**src/rtl/alu_rmw_sequencer_if.sv**
```systemverilog
// Memory-bus bundle between the RMW sequencer (master) and the CPU data bus (slave).
interface alu_rmw_sequencer_if #(
  parameter int ADDR_W = 16
) ();
  logic [ADDR_W-1:0] mem_addr;
  logic              mem_rd_EN;
  logic              mem_wr_EN;
  logic [7:0]        mem_wdata;
  logic [7:0]        mem_rdata;
  logic              rdy;

  modport master (
    output mem_addr, mem_rd_EN, mem_wr_EN, mem_wdata,
    input  mem_rdata, rdy
  );

  modport slave (
    input  mem_addr, mem_rd_EN, mem_wr_EN, mem_wdata,
    output mem_rdata, rdy
  );
endinterface

```
**src/rtl/alu_rmw_sequencer.sv**
```systemverilog
// 6502 read-modify-write sequencer: READ, DUMMY, optional FIX (ROR), WRITE.
// Define RMW_DUMMY_WRITE_EN for the cycle-accurate double write of the old value in DUMMY.
module alu_rmw_sequencer #(
  parameter int ADDR_W = 16
) (
  input  logic              clk,
  input  logic              rst_n,
  input  logic              start,
  input  logic [2:0]        op,
  input  logic [ADDR_W-1:0] addr,
  input  logic              carry_IN,
  output logic              busy,
  output logic              done,
  alu_rmw_sequencer_if.master bus,
  output logic [7:0]        alu_a_OUT,
  output logic [7:0]        alu_b_OUT,
  output logic              alu_carry_OUT,
  output logic              alu_sum_EN,
  output logic              alu_shiftRight_EN,
  output logic              alu_or_EN,
  input  logic [7:0]        alu_hold_IN,
  input  logic              alu_carry_IN,
  output logic [7:0]        result_OUT,
  output logic              carry_OUT,
  output logic              zero_OUT,
  output logic              negative_OUT,
  output logic              flag_nz_WE,
  output logic              flag_c_WE
);

  typedef enum logic [2:0] {
    S_IDLE, S_READ, S_DUMMY, S_FIX, S_WRITE
  } state_t;

  typedef enum logic [2:0] {
    OP_ASL = 3'd0, OP_LSR = 3'd1, OP_ROL = 3'd2,
    OP_ROR = 3'd3, OP_INC = 3'd4, OP_DEC = 3'd5
  } op_t;

  state_t            state_q, state_d;
  op_t               op_q;
  logic [ADDR_W-1:0] addr_q;
  logic              cin_q;
  logic [7:0]        operand_q;
  logic [7:0]        pass1_q;
  logic [7:0]        result_q;
  logic              c_q, z_q, n_q;
  logic              final_c;
  logic              capture_final;

  // Shifts take C from the adder carry or the bit shifted out; INC/DEC leave C alone.
  always_comb begin
    final_c = 1'b0;
    case (op_q)
      OP_ASL, OP_ROL: final_c = alu_carry_IN;
      OP_LSR, OP_ROR: final_c = operand_q[0];
      default:        final_c = 1'b0;
    endcase
  end

  assign capture_final = (state_q == S_FIX) ||
                         ((state_q == S_DUMMY) && (op_q != OP_ROR));

  always_ff @(posedge clk) begin
    if (!rst_n) begin
      state_q   <= S_IDLE;
      op_q      <= OP_ASL;
      addr_q    <= '0;
      cin_q     <= 1'b0;
      operand_q <= '0;
      pass1_q   <= '0;
      result_q  <= '0;
      c_q       <= 1'b0;
      z_q       <= 1'b0;
      n_q       <= 1'b0;
    end else begin
      state_q <= state_d;
      if ((state_q == S_IDLE) && start && (op <= 3'd5)) begin
        op_q   <= op_t'(op);
        addr_q <= addr;
        cin_q  <= carry_IN;
      end
      if ((state_q == S_READ) && bus.rdy)
        operand_q <= bus.mem_rdata;
      if (state_q == S_DUMMY)
        pass1_q <= alu_hold_IN;
      if (capture_final) begin
        result_q <= alu_hold_IN;
        z_q      <= (alu_hold_IN == '0);
        n_q      <= alu_hold_IN[7];
        c_q      <= final_c;
      end
    end
  end

  always_comb begin
    state_d           = state_q;
    done              = 1'b0;
    bus.mem_addr      = '0;
    bus.mem_rd_EN     = 1'b0;
    bus.mem_wr_EN     = 1'b0;
    bus.mem_wdata     = '0;
    alu_a_OUT         = '0;
    alu_b_OUT         = '0;
    alu_carry_OUT     = 1'b0;
    alu_sum_EN        = 1'b0;
    alu_shiftRight_EN = 1'b0;
    alu_or_EN         = 1'b0;
    flag_nz_WE        = 1'b0;
    flag_c_WE         = 1'b0;

    case (state_q)
      S_IDLE: begin
        if (start && (op <= 3'd5))
          state_d = S_READ;
      end

      S_READ: begin
        bus.mem_addr  = addr_q;
        bus.mem_rd_EN = 1'b1;
        if (bus.rdy)
          state_d = S_DUMMY;
      end

      S_DUMMY: begin
`ifdef RMW_DUMMY_WRITE_EN
        bus.mem_addr  = addr_q;
        bus.mem_wr_EN = 1'b1;
        bus.mem_wdata = operand_q;
`endif
        alu_a_OUT = operand_q;
        case (op_q)
          OP_ASL: begin alu_b_OUT = operand_q; alu_sum_EN = 1'b1; end
          OP_ROL: begin alu_b_OUT = operand_q; alu_carry_OUT = cin_q; alu_sum_EN = 1'b1; end
          OP_LSR, OP_ROR: alu_shiftRight_EN = 1'b1;
          OP_INC: begin alu_carry_OUT = 1'b1; alu_sum_EN = 1'b1; end
          OP_DEC: begin alu_b_OUT = 8'hFF; alu_sum_EN = 1'b1; end
          default: ;
        endcase
        state_d = (op_q == OP_ROR) ? S_FIX : S_WRITE;
      end

      // ROR: OR the old carry into bit 7 of the logical shift result.
      S_FIX: begin
        alu_a_OUT = pass1_q;
        alu_b_OUT = {cin_q, 7'b0};
        alu_or_EN = 1'b1;
        state_d   = S_WRITE;
      end

      S_WRITE: begin
        bus.mem_addr  = addr_q;
        bus.mem_wr_EN = 1'b1;
        bus.mem_wdata = result_q;
        done          = 1'b1;
        flag_nz_WE    = 1'b1;
        flag_c_WE     = (op_q != OP_INC) && (op_q != OP_DEC);
        state_d       = S_IDLE;
      end

      default: state_d = S_IDLE;
    endcase
  end

  assign busy         = (state_q != S_IDLE);
  assign result_OUT   = result_q;
  assign carry_OUT    = c_q;
  assign zero_OUT     = z_q;
  assign negative_OUT = n_q;

endmodule

```
**src/flat_wrapper.sv**
```systemverilog
// flat-port wrapper written by rule: the top's interface ports become plain ports
module alu_rmw_sequencer_flat 
#(
  parameter int ADDR_W = 16
)
  (clk, rst_n, start, op, addr, carry_IN, busy, done, alu_a_OUT, alu_b_OUT, alu_carry_OUT, alu_sum_EN, alu_shiftRight_EN, alu_or_EN, alu_hold_IN, alu_carry_IN, result_OUT, carry_OUT, zero_OUT, negative_OUT, flag_nz_WE, flag_c_WE, bus_mem_addr, bus_mem_rd_EN, bus_mem_wr_EN, bus_mem_wdata, bus_mem_rdata, bus_rdy);
  alu_rmw_sequencer_if #(.ADDR_W(ADDR_W)) bus_i ();
  input  logic clk;
  input  logic rst_n;
  input  logic start;
  input  logic [2:0] op;
  input  logic [ADDR_W-1:0] addr;
  input  logic carry_IN;
  output logic busy;
  output logic done;
  output logic [7:0] alu_a_OUT;
  output logic [7:0] alu_b_OUT;
  output logic alu_carry_OUT;
  output logic alu_sum_EN;
  output logic alu_shiftRight_EN;
  output logic alu_or_EN;
  input  logic [7:0] alu_hold_IN;
  input  logic alu_carry_IN;
  output logic [7:0] result_OUT;
  output logic carry_OUT;
  output logic zero_OUT;
  output logic negative_OUT;
  output logic flag_nz_WE;
  output logic flag_c_WE;
  output wire logic [$bits(bus_i.mem_addr)-1:0] bus_mem_addr;
  output wire logic [$bits(bus_i.mem_rd_EN)-1:0] bus_mem_rd_EN;
  output wire logic [$bits(bus_i.mem_wr_EN)-1:0] bus_mem_wr_EN;
  output wire logic [$bits(bus_i.mem_wdata)-1:0] bus_mem_wdata;
  input wire logic [$bits(bus_i.mem_rdata)-1:0] bus_mem_rdata;
  input wire logic [$bits(bus_i.rdy)-1:0] bus_rdy;
  assign bus_mem_addr = bus_i.mem_addr;
  assign bus_mem_rd_EN = bus_i.mem_rd_EN;
  assign bus_mem_wr_EN = bus_i.mem_wr_EN;
  assign bus_mem_wdata = bus_i.mem_wdata;
  assign bus_i.mem_rdata = bus_mem_rdata;
  assign bus_i.rdy = bus_rdy;
  alu_rmw_sequencer #(.ADDR_W(ADDR_W)) u_core (.clk(clk), .rst_n(rst_n), .start(start), .op(op), .addr(addr), .carry_IN(carry_IN), .busy(busy), .done(done), .bus(bus_i), .alu_a_OUT(alu_a_OUT), .alu_b_OUT(alu_b_OUT), .alu_carry_OUT(alu_carry_OUT), .alu_sum_EN(alu_sum_EN), .alu_shiftRight_EN(alu_shiftRight_EN), .alu_or_EN(alu_or_EN), .alu_hold_IN(alu_hold_IN), .alu_carry_IN(alu_carry_IN), .result_OUT(result_OUT), .carry_OUT(carry_OUT), .zero_OUT(zero_OUT), .negative_OUT(negative_OUT), .flag_nz_WE(flag_nz_WE), .flag_c_WE(flag_c_WE));
endmodule
```
**config.mk**
```make
export PLATFORM = asap7
export DESIGN_NAME = alu_rmw_sequencer_flat
export DESIGN_NICKNAME = d
export VERILOG_FILES = /design/src/rtl/alu_rmw_sequencer_if.sv /design/src/rtl/alu_rmw_sequencer.sv /design/src/flat_wrapper.sv
export SDC_FILE = /design/constraint.sdc
export NUM_CORES = 1
export LEC_CHECK = 0
export ABC_AREA = 1
export BUFFER_PORTS_ARGS = -buffer_cell BUFx2_ASAP7_75t_R
export CORE_UTILIZATION = 42
export CORNER = BC
export DETAILED_ROUTE_END_ITERATION = 10
export PLACE_DENSITY_LB_ADDON = 0.25
export SLEW_MARGIN = 20
export SYNTH_ARGS = -nofsm -noshare
export SYNTH_HDL_FRONTEND = slang
export SYNTH_SLANG_ARGS = --single-unit
```
**constraint.sdc**
```tcl
# times in ps, capacitances in fF
create_clock -name clk -period 175 [get_ports clk]
set_input_delay 35 -clock clk [delete_from_list [all_inputs] [get_ports clk]]
set_output_delay 35 -clock clk [all_outputs]
set_load 2 [all_outputs]
```
==> results.cfg, run 1 <==
[worst_setup_path]
reg2reg_from = u_core.state_q[2]
ff2ff_path_depth = 9
crit_type = reg -> out
cp.required_ps = 140
cp_cell_sequence = BUFx3 > NOR2x2 > NAND2x2 > BUFx6f > NOR2x1 > AO21x1 > BUFx2
critPathCaptureType = primary output
rrSetupSlack_ps = -9
cp-endpoint = alu_b_OUT[1]
start_kind = flip-flop
regToRegEndpoint = u_core.addr_q[14]
slowest_stage = DFFHQNx1
crit_path_start = u_core.state_q[1]
cp.depth = 7
critical_path.top_delay_family = buffers and inverters
cp_max_fo = 8
arrival_ps = 190
critical_path_buf_inv_count = 3
slowest_delay_ps = 44

[yosys]
synth_nets = 364
synth_top_area_frac = 0.365
synth_cell_type_count = 22
ys_seq_area_frac = 0.365
synth_area_leaders = DFFHQNx1 (36%), NOR2x1 (17%), OAI21x1 (13%), AND2x2 (6.5%), AOI21x1 (6.0%)
synth_area_um2 = 39.2
ys_warn_count = 1
avgSynthCellArea_um2 = 0.121
syn-instance-count = 323
ys_ff_latch = 49
yosysTopAreaCell = DFFHQNx1

[clock_network]
clk_latency_ps = 42
clk_pin_slew_ps = 32
root_buffer = BUFx2
cts_htree_levels = 2
cts_hold_buf = 0
cts_buffer_depth = 2
numCtsBuffers = 5
cts_tree = built
clock_sinks = 49

[final_layout]
multi_input_area_um2 = 22.6
fillCellCount = 509
final_common_cell = BUFx2
fin_area_um2 = 55.1
utilization = 0.606
regArea_um2 = 14.3
final_cell_mix = BUFx2 (81), NOR2x1 (60), BUFx3 (55)
drive_above_1_share = 0.478
nNetsFinal = 502
diodes = 0
area_delta_synth_final_pct = 40.6

[routing]
ant_nets = 0
vias_per_cell = 5.69
routed_wl_um = 838
post-route-drc-count = 0
first_pass_iters = 2
initialDrtViolationCount = 58
avgRoutedWirePerCell_um = 1.58
vias = 3025

[floorplanning]
dieHeight_um = 11.7
start_util = 0.431
coreArea_um2 = 90.8
dieArea_um2 = 136
placementRows = 35
io_pins = 102
die_w_um = 11.7

[global_routing]
grt_start_max_net_pins = 21
grt_pass1_wl_mm = 1.32
grtUsageTotal = 0.0740
grt_overflow_total = 0
grt_pass1_vias = 2937

[timing]
tightest_slew_ps = 44.8
layout_setup_ws_ps = -50.2
period_needed_ps = 225
setup_tns_ps = -2385
rsz0062_at_grt = yes
relSlewSlack = 0.860
setup-violations-final = 70
fin_skew_ps = 4.17
finalCritPeriodShare = 1.29
hold_viol_final = 0
fmax_mhz = 4440
final_max_slew_viol_count = 0

[power]
power_density_nw_per_um2 = 22500
max-vdd-ir-drop_uv = 7850
p_leak_nw = 36.6

[outcome]
outcome = complete, but fails checks
failed_checks = setup timing

[place]
place_area_um2 = 49.9
hpwlAfterDp_um = 644
io_buffers = 101
gp_congestion = 0.526

[run]
cap_violations = 0

[worst_hold_path]
hold_path_class = in -> reg
==> routing by layer <==
| layer | part of all wire | wire length [um] | up-vias | GRT usage |
|---|---|---|---|---|
| M1 | - | - | 1283 | - |
| M2 | 0.40 | 333 | 1529 | 0.163 |
| M3 | 0.45 | 381 | 144 | 0.139 |
| M4 | 0.067 | 56 | 69 | 0.0231 |
| M5 | 0.080 | 67 | 0 | 0.0383 |
| M6 | 0 | 0 | 0 | 0 |
| M7 | 0 | 0 | - | 0 |
==> cell usage after synthesis, drive strengths merged <==
master  count
AOI21      20
INV        40
OA21        2
AO21       19
OR4         1
BUF        21
NOR2       79
OAI22       1
OAI21      44
NAND2      11
AND3        2
AND2       29
AO22        1
DFFHQN     49
NAND3       1
OA211       1
NOR3        2
==> stage by stage <==
stage	instances	setup slack (ps)	hold WS [ps]	power (mW)
floorplan	323	-2.60	35.1	0.768
global placement	503	-1.74	36.0	0.856
detailed placement	503	-3.82	36.2	0.857
CTS	523	-50.4	2.14	1.23
global route	532	-60.1	0.559	1.28
finish	532	-50.2	3.23	1.24
==> cell families (layout without fill, tap and decap cells) <==
family	count (synthesis)	in the layout	synth area share
and+or+nand+nor	125	127	0.293
AOI/OAI and AO/OA	88	88	0.248
buffers and inverters	61	198	0.0942
DFF	49	49	0.365
==> flip-flops by register name (all words and copies together), names as in the netlist <==
signal and cells:
u_core.addr_q 16, u_core.carry_OUT 1, u_core.cin_q 1, u_core.op_q 3, u_core.operand_q 8, u_core.pass1_q 8
u_core.result_OUT 8, u_core.state_q 3, u_core.zero_OUT 1
==> worst min path at each step <==
stage                 startpoint                  end  slack (ps)  depth (start not counted)
6_report        bus_mem_rdata[1]  u_core.operand_q[1]           3                          3
5_1_grt         bus_mem_rdata[6]  u_core.operand_q[6]         0.6                          3
4_1_cts                 addr[11]    u_core.addr_q[11]           2                          3
3_5_place_dp   u_core.pass1_q[2]    u_core.pass1_q[2]          36                          1
3_3_place_gp   u_core.pass1_q[0]    u_core.pass1_q[0]          36                          1
2_1_floorplan  u_core.pass1_q[0]    u_core.pass1_q[0]          35                          1
==> final cells by class <==
type	instances	area share
inverter	40	0.0331
multi-input combinational	215	0.410
tap	70	0.0371
clock buffer	8	0.0230
timing repair buffer	150	0.238
sequential	49	0.259
==> where the power goes <==
group | switching (mW) | internal [mW]
registers | 0.0307 | 0.481
clock network | 0.142 | 0.193
logic | 0.208 | 0.187
total | 0.380 | 0.861
==> tightest hold or removal path, cell delays in order <==
cell and delay (ps):
BUFx2 11, OAI21x1 8, AOI21x1 5
==> what timing repair did <==
item,4_1_cts,5_1_grt
pin swaps,5,7
setup endpoints to repair,50,79
resized for setup,53,19
setup buffers,11,5
gates cloned,1,6
Note: power is estimated with default switching activity, not from simulation.
==> inputs of run 2 (changes only) <==
--- a/config.mk
+++ b/config.mk
@@ -5,12 +5,13 @@
 export SDC_FILE = /design/constraint.sdc
 export NUM_CORES = 1
 export LEC_CHECK = 0
-export ABC_AREA = 1
 export BUFFER_PORTS_ARGS = -buffer_cell BUFx2_ASAP7_75t_R
+export CORE_MARGIN = 1
 export CORE_UTILIZATION = 42
 export CORNER = BC
 export DETAILED_ROUTE_END_ITERATION = 10
 export PLACE_DENSITY_LB_ADDON = 0.25
+export RECOVER_POWER = 25
 export SLEW_MARGIN = 20
 export SYNTH_ARGS = -nofsm -noshare
 export SYNTH_HDL_FRONTEND = slang
==> run 2 against run 1 <==
Net effect:
- the run still ends with setup timing unresolved
- largest cell class unchanged
- synthesized cell count shrank 16%
- core utilization fell by 1.9 points
- hold slack improved by 6.6 ps
- die area is 6.5% lower
==> results.cfg, run 2 <==
[yosys]
ys_ff_latch = 49
synth_most_common_cell = DFFHQNx1
synth_cell_type_count = 29
synth-adder-area-share = 0
synthArstFlopShare = 0
yosysTopAreaCell = DFFHQNx1
ys_warn_count = 1
yosys.area_share.simple = 0.259
synth_area_leaders = DFFHQNx1 (40%), OA211x2 (16%), NAND2x1 (9.9%), NOR2x1 (7.0%), OAI22x1 (3.2%)
synth-compound-area-share = 0.230
synth_area_um2 = 36.1
avgSynthCellArea_um2 = 0.134
yosys_most_used_dff = DFFHQNx1
synth-xor-area-share = 0.00444
synth_top_area_frac = 0.396
synth_comb_area_leader = simple AND/OR/NAND/NOR gates
yosys-top-cells-count = DFFHQNx1 (49), OA211x2 (48), NAND2x1 (41)
syn-instance-count = 270
ys_seq_area_frac = 0.396
synth_nets = 311

[final_layout]
area_delta_synth_final_pct = 37.9
largest_reg_flops = 16
fin_area_um2 = 49.8
nNetsFinal = 425
drive_above_1_share = 0.623
regMostFlops = u_core.addr_q
diodes = 0
final_cell_mix = BUFx2 (69), BUFx3 (53), OA211x2 (48)
final_common_cell = BUFx2
utilization = 0.587

[routing]
vias_per_cell = 6.25
routed_wl_um = 794
drt-m2-wl_um = 305
initialDrtViolationCount = 36
first_pass_iters = 3
ant_nets = 0
wl_m4_um = 70
avgRoutedWirePerCell_um = 1.75
dr_wl_m3_um = 352
vias = 2833
post-route-drc-count = 0

[clock_network]
clk_pin_slew_ps = 34
cts_htree_levels = 2
cts_tree = built
cts_buffer_depth = 2
clk_latency_ps = 41
clock_sinks = 49
numCtsBuffers = 5
root_buffer = BUFx2

[timing]
hold_viol_final = 0
fmax_mhz = 4410
rsz0062_at_grt = yes
tightest_slew_ps = 59.6
relSlewSlack = 0.814
period_needed_ps = 227
layout_setup_ws_ps = -51.7
fin_skew_ps = 3.92
setup-violations-final = 70
finalCritPeriodShare = 1.30
whs_ps = 9.82
final_max_slew_viol_count = 0

[worst_setup_path]
cp.required_ps = 140
critPathCaptureType = primary output
crit_type = reg -> out
cp_cell_sequence = INVx2 > OR3x4 > BUFx12f > OAI22x1 > BUFx3
start_kind = flip-flop
slowest_stage = DFFHQNx2
cp_max_fo = 8
arrival_ps = 192
slowest_delay_ps = 58

[floorplanning]
dieArea_um2 = 127
dieHeight_um = 11.3
io_pins = 102
start_util = 0.426
placementRows = 34
die_w_um = 11.3
coreArea_um2 = 84.8

[place]
dpl_worst_slack_ps = -13.3
place_area_um2 = 44.7
gp_congestion = 0.518
hpwlAfterDp_um = 583
io_buffers = 101

[global_routing]
grt_start_max_net_pins = 25
grt_pass1_vias = 2763
grt_overflow_total = 0
grtUsageTotal = 0.0764
grt_pass1_wl_mm = 1.26

[worst_hold_path]
hold_path_class = in -> reg

[outcome]
failed_checks = setup timing
outcome = complete, but fails checks

[power]
p_leak_nw = 34.9
finalPower_mw = 1.09
power_density_nw_per_um2 = 21900
max-vdd-ir-drop_uv = 7120

[run]
cap_violations = 0
-- run 2: cells by family after synthesis --
logic type | count (synthesis)
simple gates | 101
flops | 49
compound gates | 70
buf+inv | 49
xor+xnor | 1
-- run 2: critical path: cells and delay by family (launching register included) --
kind	cells	cell delay [ps]
flip-flops	1	58
AO/OA/AOI/OAI	1	10
buffers and inverters	3	44
AND/OR/NAND/NOR	1	36
-- run 2: final timing paths --
path / startpoint / endpoint / slack [ps] / cells past startpoint
worst min-delay path: addr[7] / u_core.addr_q[7] / 10 / 2
worst max register to register: u_core.state_q[2] / u_core.op_q[0] / -15 / 7
worst max-delay path: u_core.state_q[2] / alu_a_OUT[0] / -52 / 5
worst min register to register: u_core.zero_OUT / u_core.zero_OUT / 51 / 3
-- run 2: routing by layer --
layer  vias up  GRT usage  share of wire
M7           -          0              0
M6           0          0              0
M5           0     0.0375          0.082
M4          65     0.0297          0.088
M3         159      0.141           0.44
M2        1459      0.168           0.38
M1        1150          -              -
-- run 2: power breakdown --
| part | internal, mW | switching [mW] | leakage, nW |
|---|---|---|---|
| Clock | 0.133 | 0.144 | 0.810 |
| Combinational | 0.157 | 0.139 | 26.0 |
| Sequential | 0.476 | 0.0407 | 8.07 |
-- run 2: layout make-up --
class,count,area (um^2)
clock buffer,7,0.919
clock inverter,1,0.0729
fill,448,35.0
inverter,21,1.01
multi-input combinational,173,19.5
sequential,49,14.3
tap,68,1.98
timing repair buffer,134,11.9
-- run 2: what timing repair did --
action,in CTS,in global routing
setup buffers,7,3
setup endpoints to repair,81,87
gates cloned,5,0
resized for setup,66,18
pin swaps,19,1
hold buffers,0,0
-- run 2: stage by stage --
stage               TNS, ps  instances
global route          -3011        453
global placement       -419        431
finish                -2542        453
CTS                   -2508        451
floorplan                 0        270
detailed placement     -581        431
==> inputs of run 3 (changes only) <==
--- a/config.mk
+++ b/config.mk
@@ -6,8 +6,10 @@
 export NUM_CORES = 1
 export LEC_CHECK = 0
 export BUFFER_PORTS_ARGS = -buffer_cell BUFx2_ASAP7_75t_R
+export CELL_PAD_IN_SITES_DETAIL_PLACEMENT = 1
+export CELL_PAD_IN_SITES_GLOBAL_PLACEMENT = 1
 export CORE_MARGIN = 1
-export CORE_UTILIZATION = 42
+export CORE_UTILIZATION = 35
 export CORNER = BC
 export DETAILED_ROUTE_END_ITERATION = 10
 export PLACE_DENSITY_LB_ADDON = 0.25
==> run 3 against run 2 <==
Net effect:
- the run still ends with setup timing unresolved
- core utilization fell by 8.9 points
- flip-flop and latch count did not move
- sequential share of layout area fell by 0.29 points
- combinational power rose by 2%
- critical path depth rose by 1
- sequential power barely moved
- hold slack got worse by 1.1 ps
- clock power fell by 25%
==> results.cfg, run 3 (same netlist as run 2, synthesis figures left out) <==
[outcome]
outcome = complete, but fails checks
failed_checks = setup timing

[final_layout]
diodes = 0
regMostFlops = u_core.addr_q
drive_above_1_share = 0.621
final_cells = 464
area_delta_synth_final_pct = 39.2
largest_reg_flops = 16
final_common_cell = BUFx2
final_cell_mix = BUFx2 (72), OA211x2 (48), BUFx3 (48), DFFHQNx1 (48), NAND2x1 (33)
nNetsFinal = 430
fillCellCount = 688

[floorplanning]
die_w_um = 12.2
placementRows = 37
dieArea_um2 = 148
io_pins = 102
start_util = 0.358
coreArea_um2 = 101
dieHeight_um = 12.2

[worst_hold_path]
hold_path_class = in -> reg

[timing]
period_needed_ps = 229
fmax_mhz = 4360
tightest_slew_ps = 66.3
layout_setup_ws_ps = -54.2
final_max_slew_viol_count = 0
whs_ps = 8.71
setup_tns_ps = -3025
relSlewSlack = 0.793
fin_skew_ps = 4.50
setup-violations-final = 90
hold_viol_final = 0
rsz0062_at_grt = yes
finalCritPeriodShare = 1.31

[power]
max-vdd-ir-drop_uv = 6090
p_leak_nw = 35.5
switchingPower_mw = 0.325
p_seq_frac = 0.506
combPwrFrac = 0.293
p_clk_frac = 0.202
internal_power_mw = 0.702
swShare = 0.316
power_density_nw_per_um2 = 20400

[worst_setup_path]
arrival_ps = 194
cp-endpoint = alu_b_OUT[4]
start_kind = flip-flop
cp.required_ps = 140
critPathCaptureType = primary output
ff2ff_path_depth = 8
rrSetupSlack_ps = -25
reg2reg_from = u_core.state_q[0]
regToRegEndpoint = u_core.addr_q[8]
cp_max_fo = 6
crit_path_start = u_core.state_q[2]
crit_type = reg -> out

[routing]
ant_nets = 0
routed_wl_um = 912
vias_per_cell = 6.24
avgRoutedWirePerCell_um = 1.97
post-route-drc-count = 0
vias = 2895
initialDrtViolationCount = 29
first_pass_iters = 3

[global_routing]
grt_overflow_total = 0
grt_start_max_net_pins = 22
grt_pass1_wl_mm = 1.41
grtUsageTotal = 0.0742
grt_pass1_vias = 2805

[clock_network]
clk_pin_slew_ps = 35
cts_htree_levels = 2
clk_latency_ps = 43
root_buffer = BUFx2
cts_buffer_depth = 2
cts_tree = built
clock_sinks = 49
numCtsBuffers = 5
cts_hold_buf = 0

[place]
hpwlAfterDp_um = 671
dpl_worst_slack_ps = -11.4
dp.cells = 445
gp_congestion = 0.520
io_buffers = 101

[run]
cap_violations = 0
==> run 3: cell types whose count changed in the layout (fill, tap and decap cells not counted), moves of 2 or more <==
| cell | delta |
|---|---|
| BUFx3 | -5 |
| NOR2x1 | +2 |
| BUFx2 | +3 |
| BUFx6f | +11 |
| NOR2x2 | -2 |
==> run 3: layout make-up <==
type / instances / area (um^2) / area share
inverter: 21 / 1.02 / 0.0203
tap: 74 / 2.16 / 0.0430
clock buffer: 7 / 0.554 / 0.0110
sequential: 49 / 14.3 / 0.285
timing repair buffer: 139 / 12.8 / 0.254
clock inverter: 1 / 0.0729 / 0.00145
multi-input combinational: 173 / 19.3 / 0.385
==> run 3: worst min path at each step <==
stage	from	to	slack (ps)	cells past startpoint
finish	addr[11]	u_core.addr_q[11]	9	2
global route	addr[13]	u_core.addr_q[13]	6	2
CTS	addr[0]	u_core.addr_q[0]	8	2
detailed placement	u_core.zero_OUT	u_core.zero_OUT	49	3
global placement	u_core.zero_OUT	u_core.zero_OUT	49	3
floorplan	addr[0]	u_core.addr_q[0]	46	1
==> run 3: metrics by stage <==
stage / total power [mW] / cell area [um^2] / util
floorplan: 0.714 / 36.4 / -
global placement: 0.775 / 45.7 / 0.453
detailed placement: 0.778 / 45.7 / 0.453
CTS: 1.01 / 49.1 / 0.486
global route: 1.06 / 50.2 / 0.498
finish: 1.03 / 50.2 / 0.498
==> run 3: critical path: stages (launching register included) <==
cell	delay (ps)
DFFHQNx1	44
BUFx6f	16
NAND2x2	8
OR5x1	38
BUFx6f	20
OAI21x1	7
BUFx3	16
==> run 3: power by group through the flow <==
stage                     Sequential (mW)  Clock [mW]  Combinational [mW]
final                               0.519       0.207               0.301
after global routing                0.522       0.221               0.315
after CTS                           0.515       0.209               0.287
after detailed placement            0.528           0               0.250
after global placement              0.527           0               0.248
after floorplan                     0.521           0               0.192
==> run 3: metal layers <==
| layer | wire [um] | global-route usage |
|---|---|---|
| M2 | 379 | 0.170 |
| M3 | 408 | 0.140 |
| M4 | 68 | 0.0271 |
| M5 | 54 | 0.0275 |
| M6 | 0 | 0 |
| M7 | 0 | 0 |
==> run 3: what timing repair did <==
item,CTS,global route
setup buffers,3,2
gates resized for setup,74,17
gates cloned,7,1
hold endpoints to repair,0,0
setup endpoints to repair,80,90
pin swaps,31,5
